$ cat src/rtl/ifetch_unit.sv
// Instruction fetch stage: requests the word at pc, holds it for decode
// behind a valid/ready handshake and pulses pc_inc once per delivered word.
module ifetch_unit #(
  parameter int ADDR_W  = 16,
  parameter int DATA_W  = 16,
  parameter int TIMEOUT = 15
) (
  input  logic              clk,
  input  logic              reset,
  input  logic [ADDR_W-1:0] pc,
  input  logic              flush,
  output logic              pc_inc,
  output logic              mem_req,
  output logic [ADDR_W-1:0] mem_addr,
  input  logic              mem_gnt,
  input  logic              mem_rvalid,
  input  logic [DATA_W-1:0] mem_rdata,
  output logic              instr_valid,
  input  logic              instr_ready,
  output logic [DATA_W-1:0] instr,
  output logic [ADDR_W-1:0] instr_pc,
  output logic              fetch_err
);

  typedef enum logic [2:0] {IDLE, REQ, WAIT, FULL, DRAIN} state_t;

  localparam logic [7:0] TIMEOUT_C = 8'(TIMEOUT);

  state_t            state_q, state_d;
  logic [DATA_W-1:0] instr_q, instr_d;
  logic [ADDR_W-1:0] instr_pc_q, instr_pc_d;
  logic [ADDR_W-1:0] fetch_pc_q, fetch_pc_d;
  logic [7:0]        cnt_q, cnt_d;
  logic              pc_inc_q, pc_inc_d;
  logic              fetch_err_q, fetch_err_d;
  logic              timeout_hit;

  // The counter holds the number of completed wait cycles since the grant.
  assign timeout_hit = (cnt_q + 8'd1) == TIMEOUT_C;

  assign mem_req     = (state_q == REQ) && !flush;
  assign mem_addr    = pc;
  assign instr_valid = (state_q == FULL);
  assign instr       = instr_q;
  assign instr_pc    = instr_pc_q;
  assign pc_inc      = pc_inc_q && !flush;
  assign fetch_err   = fetch_err_q;

  always_comb begin
    state_d     = state_q;
    instr_d     = instr_q;
    instr_pc_d  = instr_pc_q;
    fetch_pc_d  = fetch_pc_q;
    cnt_d       = cnt_q;
    pc_inc_d    = 1'b0;
    fetch_err_d = 1'b0;
    case (state_q)
      IDLE: state_d = REQ;
      REQ: begin
        if (mem_req && mem_gnt) begin
          fetch_pc_d = pc;
          cnt_d      = 8'd0;
          state_d    = WAIT;
        end
      end
      WAIT: begin
        cnt_d = cnt_q + 8'd1;
        // Returning data wins over the timeout; a coincident flush discards it.
        if (mem_rvalid && flush) begin
          state_d = REQ;
        end else if (mem_rvalid) begin
          instr_d    = mem_rdata;
          instr_pc_d = fetch_pc_q;
          pc_inc_d   = 1'b1;
          state_d    = FULL;
        end else if (timeout_hit) begin
          fetch_err_d = 1'b1;
          state_d     = REQ;
        end else if (flush) begin
          state_d = DRAIN;
        end
      end
      FULL: begin
        if (flush || instr_ready) state_d = REQ;
      end
      DRAIN: begin
        cnt_d = cnt_q + 8'd1;
        if (mem_rvalid) begin
          state_d = REQ;
        end else if (timeout_hit) begin
          fetch_err_d = 1'b1;
          state_d     = REQ;
        end
      end
      default: state_d = IDLE;
    endcase
  end

  always_ff @(posedge clk or negedge reset) begin
    if (!reset) begin
      state_q     <= IDLE;
      instr_q     <= '0;
      instr_pc_q  <= '0;
      fetch_pc_q  <= '0;
      cnt_q       <= '0;
      pc_inc_q    <= 1'b0;
      fetch_err_q <= 1'b0;
    end else begin
      state_q     <= state_d;
      instr_q     <= instr_d;
      instr_pc_q  <= instr_pc_d;
      fetch_pc_q  <= fetch_pc_d;
      cnt_q       <= cnt_d;
      pc_inc_q    <= pc_inc_d;
      fetch_err_q <= fetch_err_d;
    end
  end

endmodule

$ cat config.mk
export PLATFORM = ihp-sg13g2
export DESIGN_NAME = ifetch_unit
export DESIGN_NICKNAME = d
export VERILOG_FILES = /design/src/rtl/ifetch_unit.sv
export SDC_FILE = /design/constraint.sdc
export NUM_CORES = 1
export LEC_CHECK = 0
export BUFFER_PORTS_ARGS = -buffer_cell sg13g2_buf_2
export CORE_MARGIN = 24
export CORE_UTILIZATION = 35
export DETAILED_ROUTE_END_ITERATION = 10
export GPL_TIMING_DRIVEN = 0
export SKIP_CTS_REPAIR_TIMING = 1
export SLEW_MARGIN = 10
export SYNTH_ARGS = -nofsm -noshare
export SYNTH_HDL_FRONTEND = slang
export SYNTH_SLANG_ARGS = --single-unit
$ cat constraint.sdc
create_clock -name clk -period 1.8 [get_ports clk]
set_clock_uncertainty 0.2 [all_clocks]
set_input_delay 0.18 -clock clk [delete_from_list [all_inputs] [get_ports clk]]
set_output_delay 0.18 -clock clk [all_outputs]
set_load 0.02 [all_outputs]
# Yosys cells after proc, flatten, opt, wreduce, memory -nomap -nowiden
# Cells that the tools add are included.
# classes
n_shift	0
n_addsub	1
muxes	18
reduce_logical	13
bitwise	1
div_mod_pow	0
order_cmp	0
eq_ne	9
n_mul	0
# op_table
operator	n
$mux W3	8
$pmux W8 S2	1
$pmux W3 S5	1
$add A8 B1 Y8 const B	1
$eq A8 B4 Y1 const B	1
$mux W8	1
$eq A3 B2 Y1 const B	2
$mux W1	6
$ne A5 B5 Y1 const B	1
$logic_and A1 B1 Y1	4
$ne A2 B1 Y1 const B	2
$reduce_and A2 Y1	2
$reduce_and A4 Y1	1
$eq A3 B1 Y1 const B	1
$eq A3 B3 Y1 const B	1
$logic_not A3 Y1	1
$ne A3 B3 Y1 const B	1
$reduce_and A3 Y1	1
$pmux W1 S2	1
$reduce_bool A2 Y1	1
$reduce_or A2 Y1	1
$logic_not A1 Y1	1
$logic_or A1 B1 Y1	1
$not A1 Y1	1
# word_totals
register_bits	61
mem_count	0
wordCells	49
in_bits	38
output_inout_bits	52
ramBits	0
rom_bits	0
latchBits	0

# Logic depth before layout (Yosys ltp)
# Gate-level depths: netlist (run 1).
# depth
word_depth	6
ltp_mapped	6
mapped_depth_nobuf	4

# Worst setup path after synthesis (run 1)
# OpenSTA, ideal clock, no wires.
# synth_path
path_kind	flip-flop to flip-flop
startpoint	reg state_q[1]
endpoint	reg instr_q[0] (netlist: instr[0])
synth_period_minus_slack_ns	1.302
setup_ns	0.122
path_slack_ns	0.498
t_required_ns	1.478
stages_incl_launch_ff	6
t_arrival_ns	0.980
path_buffers	1
cell_sequence	dfrbpq_1 -> nor2b_2 -> nand2b_2 -> nor3_2 -> buf_8 -> mux2_1
# synth_between
elab_chain_len	2
# synth_lines
item	line_no	text
start: declaration	29	state_t state_q, state_d;
start signal: assignment	109	state_q <= state_d;
$eq A3 B2 Y1	57	case (state_q)
$reduce_and A3 Y1 (no line)	--	
end signal: assignment	110	instr_q <= instr_d;
end: declaration	30	logic [DATA_W-1:0] instr_q, instr_d;
# Every way passes these cells.
# A chain may end at the register's enable or synchronous reset.

# Worst setup path after layout (run 1)
# layout_path
startpoint	reg state_q[1]
endpoint	reg instr_pc_q[10] (netlist: instr_pc[10])
# layout_between
elab_chain_len	2
# layout_lines
item	line_no	text
$eq A3 B2 Y1	57	
$reduce_and A3 Y1 (no line)	--	
end signal: assignment	111	instr_pc_q <= instr_pc_d;
end: declaration	31	logic [ADDR_W-1:0] instr_pc_q, instr_pc_d;
# Every way passes these cells.

==> results of run 1 <==
==> layout by cell type (no fill, tap or decap), drive strengths merged, types with 2 or more instances in the layout <==
cell / n
a21o: 3
a21oi: 4
and2: 4
buf: 149
dfrbpq: 61
dlygate4sd3: 37
inv: 7
mux2: 51
nand2: 4
nand2b: 2
nand3: 6
nor2: 4
nor2b: 5
nor3: 4
nor4: 2
o21ai: 4
or2: 4
or3: 3
or4: 3
xnor2: 3
==> how the worst min path moves through the flow <==
stage,from,end,cells past startpoint
6_report,cnt_q[4]$_DFFE_PN0P_,cnt_q[4]$_DFFE_PN0P_,1
5_1_grt,fetch_pc_q[5]$_DFFE_PN0P_,instr_pc[5]$_DFFE_PN0P_,1
4_1_cts,mem_gnt,cnt_q[1]$_DFFE_PN0P_,2
2_1_floorplan,mem_rvalid,fetch_err$_DFF_PN0_,1
3_3_place_gp,fetch_pc_q[10]$_DFFE_PN0P_,instr_pc[10]$_DFFE_PN0P_,1
3_5_place_dp,cnt_q[5]$_DFFE_PN0P_,cnt_q[5]$_DFFE_PN0P_,1
==> power by group through the flow <==
| stage | clock [mW] | combinational (mW) | sequential [mW] |
|---|---|---|---|
| after global routing | 1.14 | 1.13 | 2.76 |
| after floorplan | 0 | 0.451 | 2.85 |
| after global placement | 0 | 0.982 | 2.72 |
| final | 1.05 | 1.04 | 2.71 |
| after detailed placement | 0 | 1.01 | 2.73 |
| after CTS | 1.07 | 1.01 | 2.72 |
==> Yosys cell counts, types with 4 or more instances <==
master and count:
nor2b_1 4, inv_1 4, nand2_1 4, o21ai_1 4, and2_1 4, dfrbpq_1 61
a21oi_1 4, nand3_1 6, nor2_1 4, buf_1 17, buf_2 4, mux2_1 48
or2_1 4
==> critical path, delay by kind of cell (launching register included) <==
kind | cells | cell delay [ps]
DFF | 1 | 260
and+or+nand+nor | 3 | 350
buffers and inverters | 3 | 400
muxes | 1 | 220
==> flip-flops by register name (all words and copies together) (netlist names) <==
signal      count
state_q         3
fetch_err       1
instr          16
instr_pc       16
fetch_pc_q     16
cnt_q           8
pc_inc_q        1
==> kinds of logic (layout without fill, tap and decap cells) <==
kind of cell | count (synthesis) | in the layout | share of synthesized area (%)
AOI/OAI and AO/OA | 12 | 12 | 2.624
DFF | 61 | 61 | 62.62
buffers and inverters | 28 | 193 | 5.285
and+or+nand+nor | 42 | 42 | 8.745
xor gates and xnor gates | 4 | 4 | 1.217
muxes | 51 | 51 | 19.51
==> cell type report <==
cell class	count	area, um2	share of cell area, %
repair buffers	145	1566	23.21
plain buffers	24	230.4	3.416
clock inverters	3	16.33	0.2421
multi-input cells	109	1531	22.70
clock buffers	17	391.9	5.810
inverters	4	21.77	0.3228
flip-flops and latches	61	2988	44.30
==> per-layer routing <==
layer	global-route usage [%]	wire length, um	up-vias
Metal5	0	0	-
Metal2	11.34	5307	836
Metal4	0	48	0
Metal3	8.622	4541	12
Metal1	-	-	1051
==> reports/results.tsv, run 1 <==
stage	metric	value	unit
run_status	outcome	complete, but fails checks	
run_status	violations	fanout limit	
clock_tree	clockBufferDepth	2	
route	ant_nets	0	
sta	relSlewSlack	89.81	%
clock_tree	cts_max_level	4	
place	port_buffers	89	
setup_path	reg2reg_to	instr_pc[10]$_DFFE_PN0P_	
sta	setup_violations	0	
layout	fin_util	51.00	%
place	dp.final_hpwl	7638	um
floorplanning	initial_utilization	36.08	%
clock_tree	cts_buffers	17	
synth	synth-seq-cells	61	
route	route.detailed.drc	0	
setup_path	cpMostUsedCell	buf_8	
sta	rsz0062_at_grt	no	
power	finalPower	4.794	mW
floorplanning	fp.dieH	164.8	um
route	vias	1899	
route	wire_per_inst	27.27	um
layout	nets	400	
sta	setup_tns	0	ps
setup_path	cp.arrival	1550	ps
job	drv_cap	0	
sta	post-route-min-period	1536	ps
grt	antenna_found_initial	0	
floorplanning	fp.dieW	164.8	um
layout	fin_cells	363	
layout	final_area	6746	um2
place	routabilityCongestion	0.5182	
power	leakagePower	463.8	nW
power	cell_internal_pwr	3.772	mW
power	cellPowerDensity	710.7	nW/um2
synth	synth_top_area_share	62.62	%
sta	whs	108.8	ps
setup_path	startpoint_type	register	
setup_path	cp_slowest_cell	dfrbpq_1	
sta	final_max_slew_viol_count	0	
synth	synth.cell_area	4772	um2
floorplanning	boundaryPins	90	
power	vdd_drop_max	0.008929	V
sta	timing.fmax	651.0	MHz
setup_path	cp_max_fo	8	
sta	fanout_violations	1	
grt	grt_pass1_vias	2046	
layout	diodes	0	
setup_path	endpoint_kind	register	
clock_tree	clkLatencyLatePin	330	ps
setup_path	cp-endpoint	instr_pc[10]$_DFFE_PN0P_	
route	dr.pass1.iters	4	
layout	area_growth	41.37	%
floorplanning	rows	30	
route	first_iter_violations	106	
setup_path	crit_path_start	state_q[1]$_DFFE_PN0P_	
sta	setup_slack	263.9	ps
synth	yosys.area.top_type	dfrbpq_1	
synth	yosys.cell_types.count	28	
place	dp.cells	303	
power	power.switching	1.021	mW
grt	track_usage	4.921	%
place	place_area	5695	um2
grt	grt_overflow	0	
clock_tree	cts_tree	built	
layout	drive_gt1_share	33.06	%
synth	ys.warnings.count	1	
synth	ys.flop_type	dfrbpq_1	
setup_path	worstSetupPathType	register to register	
clock_tree	path_clk_slew	30	ps
floorplanning	n_tap_cell	0	
grt	grt_pass1_wl	14230	um
floorplanning	die_area	27150	um2
setup_path	worstPathRequired	1820	ps
setup_path	r2r_start	state_q[1]$_DFFE_PN0P_	
place	pre_cts_slack	30.47	ps
clock_tree	root_buffer	buf_4	
floorplanning	core	13230	um2
setup_path	critPathMaxStageDelay	260	ps
synth	netlist_top_cells_area	dfrbpq_1 (63%), mux2_1 (18%), buf_1 (2.6%), buf_8 (1.5%), mux2_2 (1.3%)	
setup_path	ff2ff_setup_slack	260	ps
sta	period_share	85.34	%
synth	ys_seq_area_share	62.62	%
setup_path	r2r_cells	7	
power	p_sw_share	21.31	%
setup_path	path_cells	nor2b_2 > nand2b_2 > nor3_2 > buf_8 > buf_8 > buf_1 > mux2_1	
synth	syn_avg_cell_area	24.10	um2
power	power_frac_seq	56.4	%
synth	synth_fp_nets	236	
route	totalWireLength	9898	um
clock_tree	cts.sinks	61	
power	p_clk_share	21.9	%
grt	grt_max_degree	17	
worst_hold_path	min_path_type	register to register	
power	p_comb_share	21.6	%
synth	synthCells	198	
sta	tightest_slew	255.5	ps
route	vias_per_cell	5.231	
layout	fillCellCount	714	
sta	hold_viol	0	
Note: power is estimated with default switching activity, not from simulation.
==> run 2, diff against run 1 <==
--- a/config.mk
+++ b/config.mk
@@ -10,6 +10,7 @@
 export CORE_UTILIZATION = 35
 export DETAILED_ROUTE_END_ITERATION = 10
 export GPL_TIMING_DRIVEN = 0
+export REMOVE_ABC_BUFFERS = 1
 export SKIP_CTS_REPAIR_TIMING = 1
 export SLEW_MARGIN = 10
 export SYNTH_ARGS = -nofsm -noshare
==> run 2 against run 1 <==
The flow still finishes with violations (fanout limit); critical path depth down 1; sequential power is essentially flat; design area shrank 3.5%; combinational power is essentially flat; non-clock buffer count shrank 21; power down 0.42%; first-iteration DRC count shrank 59%; clock power hardly changed; maximum frequency shrank 8.0%; largest power group unchanged; register-to-register slack lost 130 ps; setup slack worse by 130 ps.
==> reports/results.tsv, run 2 (synthesis gave the netlist of run 1 again) <==
stage	metric	value	unit	change
grt	antenna_found_initial	0		unchanged
layout	diodes	0		unchanged
grt	grt_overflow	0		unchanged
run_status	violations	fanout limit		unchanged
floorplanning	core	13230	um2	unchanged
sta	rsz0062_at_grt	no		unchanged
grt	grt_max_degree	17		unchanged
route	vias_per_cell	5.348		was 5.231
run_status	outcome	complete, but fails checks		unchanged
grt	grt_pass1_wl	13500	um	was 14230 um
grt	gr-max-usage-layer	Metal2		unchanged
grt	track_usage	4.733	%	was 4.921%
sta	final_max_slew_viol_count	0		unchanged
layout	area_growth	36.46	%	was 41.37%
place	port_buffers	89		unchanged
floorplanning	fp.dieH	164.8	um	unchanged
route	route.metal3.wl	4388	um	was 4541 um
floorplanning	n_tap_cell	0		unchanged
layout	fin_cells	342		was 363
floorplanning	initial_utilization	36.08	%	unchanged
layout	final_common_cell	buf_2		unchanged
power	cell_internal_pwr	3.752	mW	was 3.772 mW
layout	multi_input_area	1531	um2	unchanged
setup_path	startpoint_type	register		unchanged
power	finalPower	4.774	mW	was 4.794 mW
sta	setup_violations	0		unchanged
setup_path	cp_max_fo	8		unchanged
job	drv_cap	0		unchanged
sta	tightest_slew	250.8	ps	was 255.5 ps
power	vdd_drop_max	0.01536	V	was 0.008929 V
clock_tree	clkLatencyLatePin	320	ps	was 330 ps
grt	gr-usage-metal3	8.047	%	was 8.622%
sta	hold_viol	0		unchanged
setup_path	worstPathRequired	1810	ps	was 1820 ps
setup_path	endpoint_kind	register		unchanged
clock_tree	cts_buffers	17		unchanged
layout	mostFrequentLayoutCells	buf_2 (89), dfrbpq_1 (61), mux2_1 (48), dlygate4sd3_1 (36), buf_1 (23)		was buf_2 (93), dfrbpq_1 (61), mux2_1 (48), dlygate4sd3_1 (37), buf_1 (35)
route	vias	1829		was 1899
clock_tree	cts.sinks	61		unchanged
clock_tree	cts_max_level	4		unchanged
layout	seq_area	2988	um2	unchanged
sta	setup_tns	0	ps	unchanged
place	dp.cells	286		was 303
route	wire_per_inst	28.87	um	was 27.27 um
grt	metal4_usage	0	%	unchanged
clock_tree	clockBufferDepth	2		unchanged
grt	metal2_usage	11.22	%	was 11.34%
grt	grt_pass1_vias	1909		was 2046
worst_hold_path	min_path_type	input pin to asynchronous set/reset pin		was register to register
route	route.detailed.drc	0		unchanged
floorplanning	rows	30		unchanged
route	wl_metal2	5438	um	was 5307 um
power	power.switching	1.021	mW	about the same
place	dp.final_hpwl	7531	um	was 7638 um
route	ant_nets	0		unchanged
layout	fillCellCount	724		was 714
route	totalWireLength	9874	um	was 9898 um
setup_path	worstSetupPathType	register to register		unchanged
power	cellPowerDensity	733.1	nW/um2	was 710.7 nW/um2
clock_tree	root_buffer	buf_4		unchanged
sta	fanout_violations	1		unchanged
route	dr.pass1.iters	4		unchanged
sta	timing.fmax	598.8	MHz	was 651.0 MHz
setup_path	cp.arrival	1680	ps	was 1550 ps
clock_tree	cts_tree	built		unchanged
power	leakagePower	474.5	nW	was 463.8 nW
power	p_clk_share	21.9	%	about the same
clock_tree	path_clk_slew	30	ps	about the same
floorplanning	die_area	27150	um2	unchanged
place	routabilityCongestion	0.5157		was 0.5182
power	p_comb_share	21.4	%	was 21.6%
layout	nets	379		was 400
sta	post-route-min-period	1670	ps	was 1536 ps
power	p_sw_share	21.39	%	was 21.31%
sta	relSlewSlack	90.00	%	was 89.81%
floorplanning	boundaryPins	90		unchanged
route	wl_metal4	47	um	was 48 um
floorplanning	fp.dieW	164.8	um	unchanged
layout	drive_gt1_share	32.75	%	was 33.06%
route	first_iter_violations	43		was 106
power	power_frac_seq	56.6	%	was 56.4%
sta	period_share	92.77	%	was 85.34%
layout	fin_util	49.23	%	was 51.00%
[run 2: cell types whose count changed in the layout (fill, tap and decap cells not counted)]
cell	previous run	this run
buf_2	93	89
buf_1	35	23
buf_8	20	16
dlygate4sd3_1	37	36
[run 2: worst max-delay path, cell delays in order, from the launching register on]
cell	delay (ps)
dfrbpq_1	260
nor2b_2	160
nand2b_2	60
nor3_2	120
buf_1	250
buf_1	270
mux2_2	230
[run 2: path summary, 6_finish.rpt]
kind | start | end | slack (ps) | cells after the start
hold reg to reg | cnt_q[4]$_DFFE_PN0P_ | cnt_q[4]$_DFFE_PN0P_ | 110 | 1
hold / removal | reset | fetch_pc_q[4]$_DFFE_PN0P_ | 30 | 2
setup reg to reg | state_q[1]$_DFFE_PN0P_ | instr_pc[0]$_DFFE_PN0P_ | 130 | 6
setup / recovery | state_q[1]$_DFFE_PN0P_ | instr_pc[0]$_DFFE_PN0P_ | 130 | 6
max in group asynchronous | reset | instr[1]$_DFFE_PN0P_ | 1020 | 3
min in group clk | cnt_q[4]$_DFFE_PN0P_ | cnt_q[4]$_DFFE_PN0P_ | 110 | 1
[run 2: stage by stage]
step	hold slack [ps]	setup slack [ps]	cell area (um2)
4_1_cts	-214.6	99.22	5924
5_1_grt	34.16	25.70	6512
3_3_place_gp	102.1	-566.7	5349
2_1_floorplan	40.73	-64.63	4541
3_5_place_dp	103.9	117.9	5516
6_report	34.13	130.1	6512
[run 2: power groups by stage]
stage / Combinational, mW / Clock (mW) / Sequential (mW)
6_report: 1.02 / 1.05 / 2.70
5_1_grt: 1.11 / 1.13 / 2.75
4_1_cts: 0.997 / 1.08 / 2.71
3_5_place_dp: 0.993 / 0 / 2.72
3_3_place_gp: 0.956 / 0 / 2.73
2_1_floorplan: 0.409 / 0 / 2.86
[run 2: layer usage]
layer | part of all wire [%] | vias up
Metal2 | 55 | 818
Metal4 | 0.48 | 0
Metal5 | 0 | -
Metal1 | - | 1009
Metal3 | 44 | 2
[run 2: final cells by class]
class / count / area share [%]
Clock buffer: 17 / 6.018
Clock inverter: 3 / 0.2508
Inverter: 4 / 0.3344
Multi-Input combinational cell: 109 / 23.52
Sequential cell: 61 / 45.89
Timing Repair Buffer: 148 / 23.99
==> run 3, diff against run 2 <==
--- a/config.mk
+++ b/config.mk
@@ -10,6 +10,7 @@
 export CORE_UTILIZATION = 35
 export DETAILED_ROUTE_END_ITERATION = 10
 export GPL_TIMING_DRIVEN = 0
+export HOLD_SLACK_MARGIN = 0.08
 export REMOVE_ABC_BUFFERS = 1
 export SKIP_CTS_REPAIR_TIMING = 1
 export SLEW_MARGIN = 10
==> run 3 against run 2 <==
The flow still finishes with violations (fanout limit); sequential cell count did not move; core utilization rose by 0.25 points; setup slack improved by 1.4 ps; cell count rose by 0.58%; power rose by 0.22%; global-route usage did not move; combinational power barely moved; critical path depth did not move; clock power barely moved; sequential share of layout area fell by 0.23 points; maximum frequency barely moved; via count rose by 0.66%; largest cell class unchanged; largest power group unchanged.
==> reports/results.tsv, run 3 (synthesis gave the netlist of run 1 again) <==
stage	metric	value	unit	change
run_status	outcome	complete, but fails checks		unchanged
run_status	violations	fanout limit		unchanged
route	first_iter_violations	40		was 43
place	dp.cells	286		unchanged
sta	timing.fmax	599.3	MHz	was 598.8 MHz
layout	fin_cells	344		was 342
clock_tree	clockBufferDepth	2		unchanged
route	route.detailed.drc	0		unchanged
worst_hold_path	worstHoldStart	cnt_q[4]$_DFFE_PN0P_		
layout	final_common_cell	buf_2		unchanged
route	ant_nets	0		unchanged
place	dp.final_hpwl	7531	um	unchanged
worst_hold_path	min_path_type	register to register		was input pin to asynchronous set/reset pin
setup_path	r2r_cells	6		unchanged
route	wire_per_inst	28.82	um	was 28.87 um
sta	hold_viol	0		unchanged
grt	antenna_found_initial	0		unchanged
setup_path	cp.arrival	1680	ps	about the same
grt	grt_overflow	0		unchanged
sta	post-route-min-period	1668	ps	was 1670 ps
setup_path	cp_max_fo	8		unchanged
layout	drive_gt1_share	32.56	%	was 32.75%
setup_path	r2r_start	state_q[1]$_DFFE_PN0P_		unchanged
power	leakagePower	473.3	nW	was 474.5 nW
layout	mostFrequentLayoutCells	buf_2 (89), dfrbpq_1 (61), mux2_1 (48), dlygate4sd3_1 (38), buf_1 (23)		was buf_2 (89), dfrbpq_1 (61), mux2_1 (48), dlygate4sd3_1 (36), buf_1 (23)
place	routabilityCongestion	0.5157		unchanged
route	dr.pass1.iters	4		unchanged
setup_path	startpoint_type	register		unchanged
layout	fillCellCount	722		was 724
route	totalWireLength	9913	um	was 9874 um
layout	diodes	0		unchanged
route	vias_per_cell	5.352		was 5.348
layout	seq_area	2988	um2	unchanged
power	cellPowerDensity	731.1	nW/um2	was 733.1 nW/um2
setup_path	worstSetupPathType	register to register		unchanged
worst_hold_path	hold_depth	1		
grt	grt_max_degree	17		unchanged
sta	tightest_slew	251.3	ps	was 250.8 ps
place	port_buffers	89		unchanged
route	vias	1841		was 1829
layout	area_growth	37.15	%	was 36.46%
floorplanning	rows	30		unchanged
grt	grt_pass1_wl	13500	um	unchanged
sta	setup_violations	0		unchanged
sta	final_max_slew_viol_count	0		unchanged
clock_tree	cts.sinks	61		unchanged
layout	nets	381		was 379
floorplanning	fp.dieH	164.8	um	unchanged
grt	track_usage	4.733	%	unchanged
clock_tree	cts_max_level	4		unchanged
floorplanning	die_area	27150	um2	unchanged
clock_tree	root_buffer	buf_4		unchanged
setup_path	worstPathRequired	1810	ps	about the same
job	drv_cap	0		unchanged
clock_tree	path_clk_slew	30	ps	about the same
clock_tree	cts_tree	built		unchanged
layout	fin_util	49.48	%	was 49.23%
power	vdd_drop_max	0.01536	V	about the same
floorplanning	n_tap_cell	0		unchanged
floorplanning	fp.dieW	164.8	um	unchanged
floorplanning	core	13230	um2	unchanged
clock_tree	cts_buffers	17		unchanged
sta	fanout_violations	1		unchanged
sta	rsz0062_at_grt	no		unchanged
sta	relSlewSlack	89.98	%	was 90.00%
clock_tree	clkLatencyLatePin	320	ps	about the same
setup_path	endpoint_kind	register		unchanged
floorplanning	initial_utilization	36.08	%	unchanged
floorplanning	boundaryPins	90		unchanged
sta	period_share	92.69	%	was 92.77%
grt	grt_pass1_vias	1909		unchanged
setup_path	crit_path_start	state_q[1]$_DFFE_PN0P_		unchanged
layout	multi_input_area	1531	um2	unchanged
## run 3: metal layers
layer | track usage (%) | vias to the layer above | routed length (um) | part of all wire, %
Metal1 | - | 1013 | - | -
Metal2 | 11.22 | 824 | 5471 | 55
Metal3 | 8.047 | 4 | 4383 | 44
Metal4 | 0 | 0 | 58 | 0.59
Metal5 | 0 | - | 0 | 0
## run 3: worst max-delay path, stage by stage, from the launching register on
cell	delay, ps
dfrbpq_1	260
nor2b_2	160
nand2b_2	60
nor3_2	120
buf_1	250
buf_1	270
mux2_2	230
## run 3: stage by stage
step	hold WS (ps)	instance area (um2)	TNS, ps	total power, mW	setup slack (ps)
after global routing	97.87	6545	0	5.001	25.70
after detailed placement	103.9	5516	0	3.717	117.9
after CTS	-214.6	5924	0	4.783	99.22
after floorplan	40.73	4541	-1342	3.269	-64.63
final	106.5	6545	0	4.785	131.5
after global placement	102.1	5349	-27080	3.684	-566.7
## run 3: cell type report
cell class	instances	area share [%]
flip-flops and latches	61	45.66
repair buffers	150	24.37
multi-input cells	109	23.40
clock buffers	17	5.988
inverters	4	0.3327
clock inverters	3	0.2495
## run 3: report_power, final
| part | switching [mW] | internal [mW] |
|---|---|---|
| combinational | 0.479 | 0.555 |
| clock | 0.374 | 0.673 |
| sequential | 0.169 | 2.53 |
| total | 1.02 | 3.76 |
## run 3: worst paths after layout
| kind | endpoint | slack, ps |
|---|---|---|
| worst max-delay path | instr_pc[0]$_DFFE_PN0P_ | 130 |
| worst min-delay path | cnt_q[4]$_DFFE_PN0P_ | 110 |
| worst max register to register | instr_pc[0]$_DFFE_PN0P_ | 130 |
| worst min register to register | cnt_q[4]$_DFFE_PN0P_ | 110 |
| max in group asynchronous | instr[1]$_DFFE_PN0P_ | 660 |
| min in group asynchronous | fetch_pc_q[4]$_DFFE_PN0P_ | 400 |
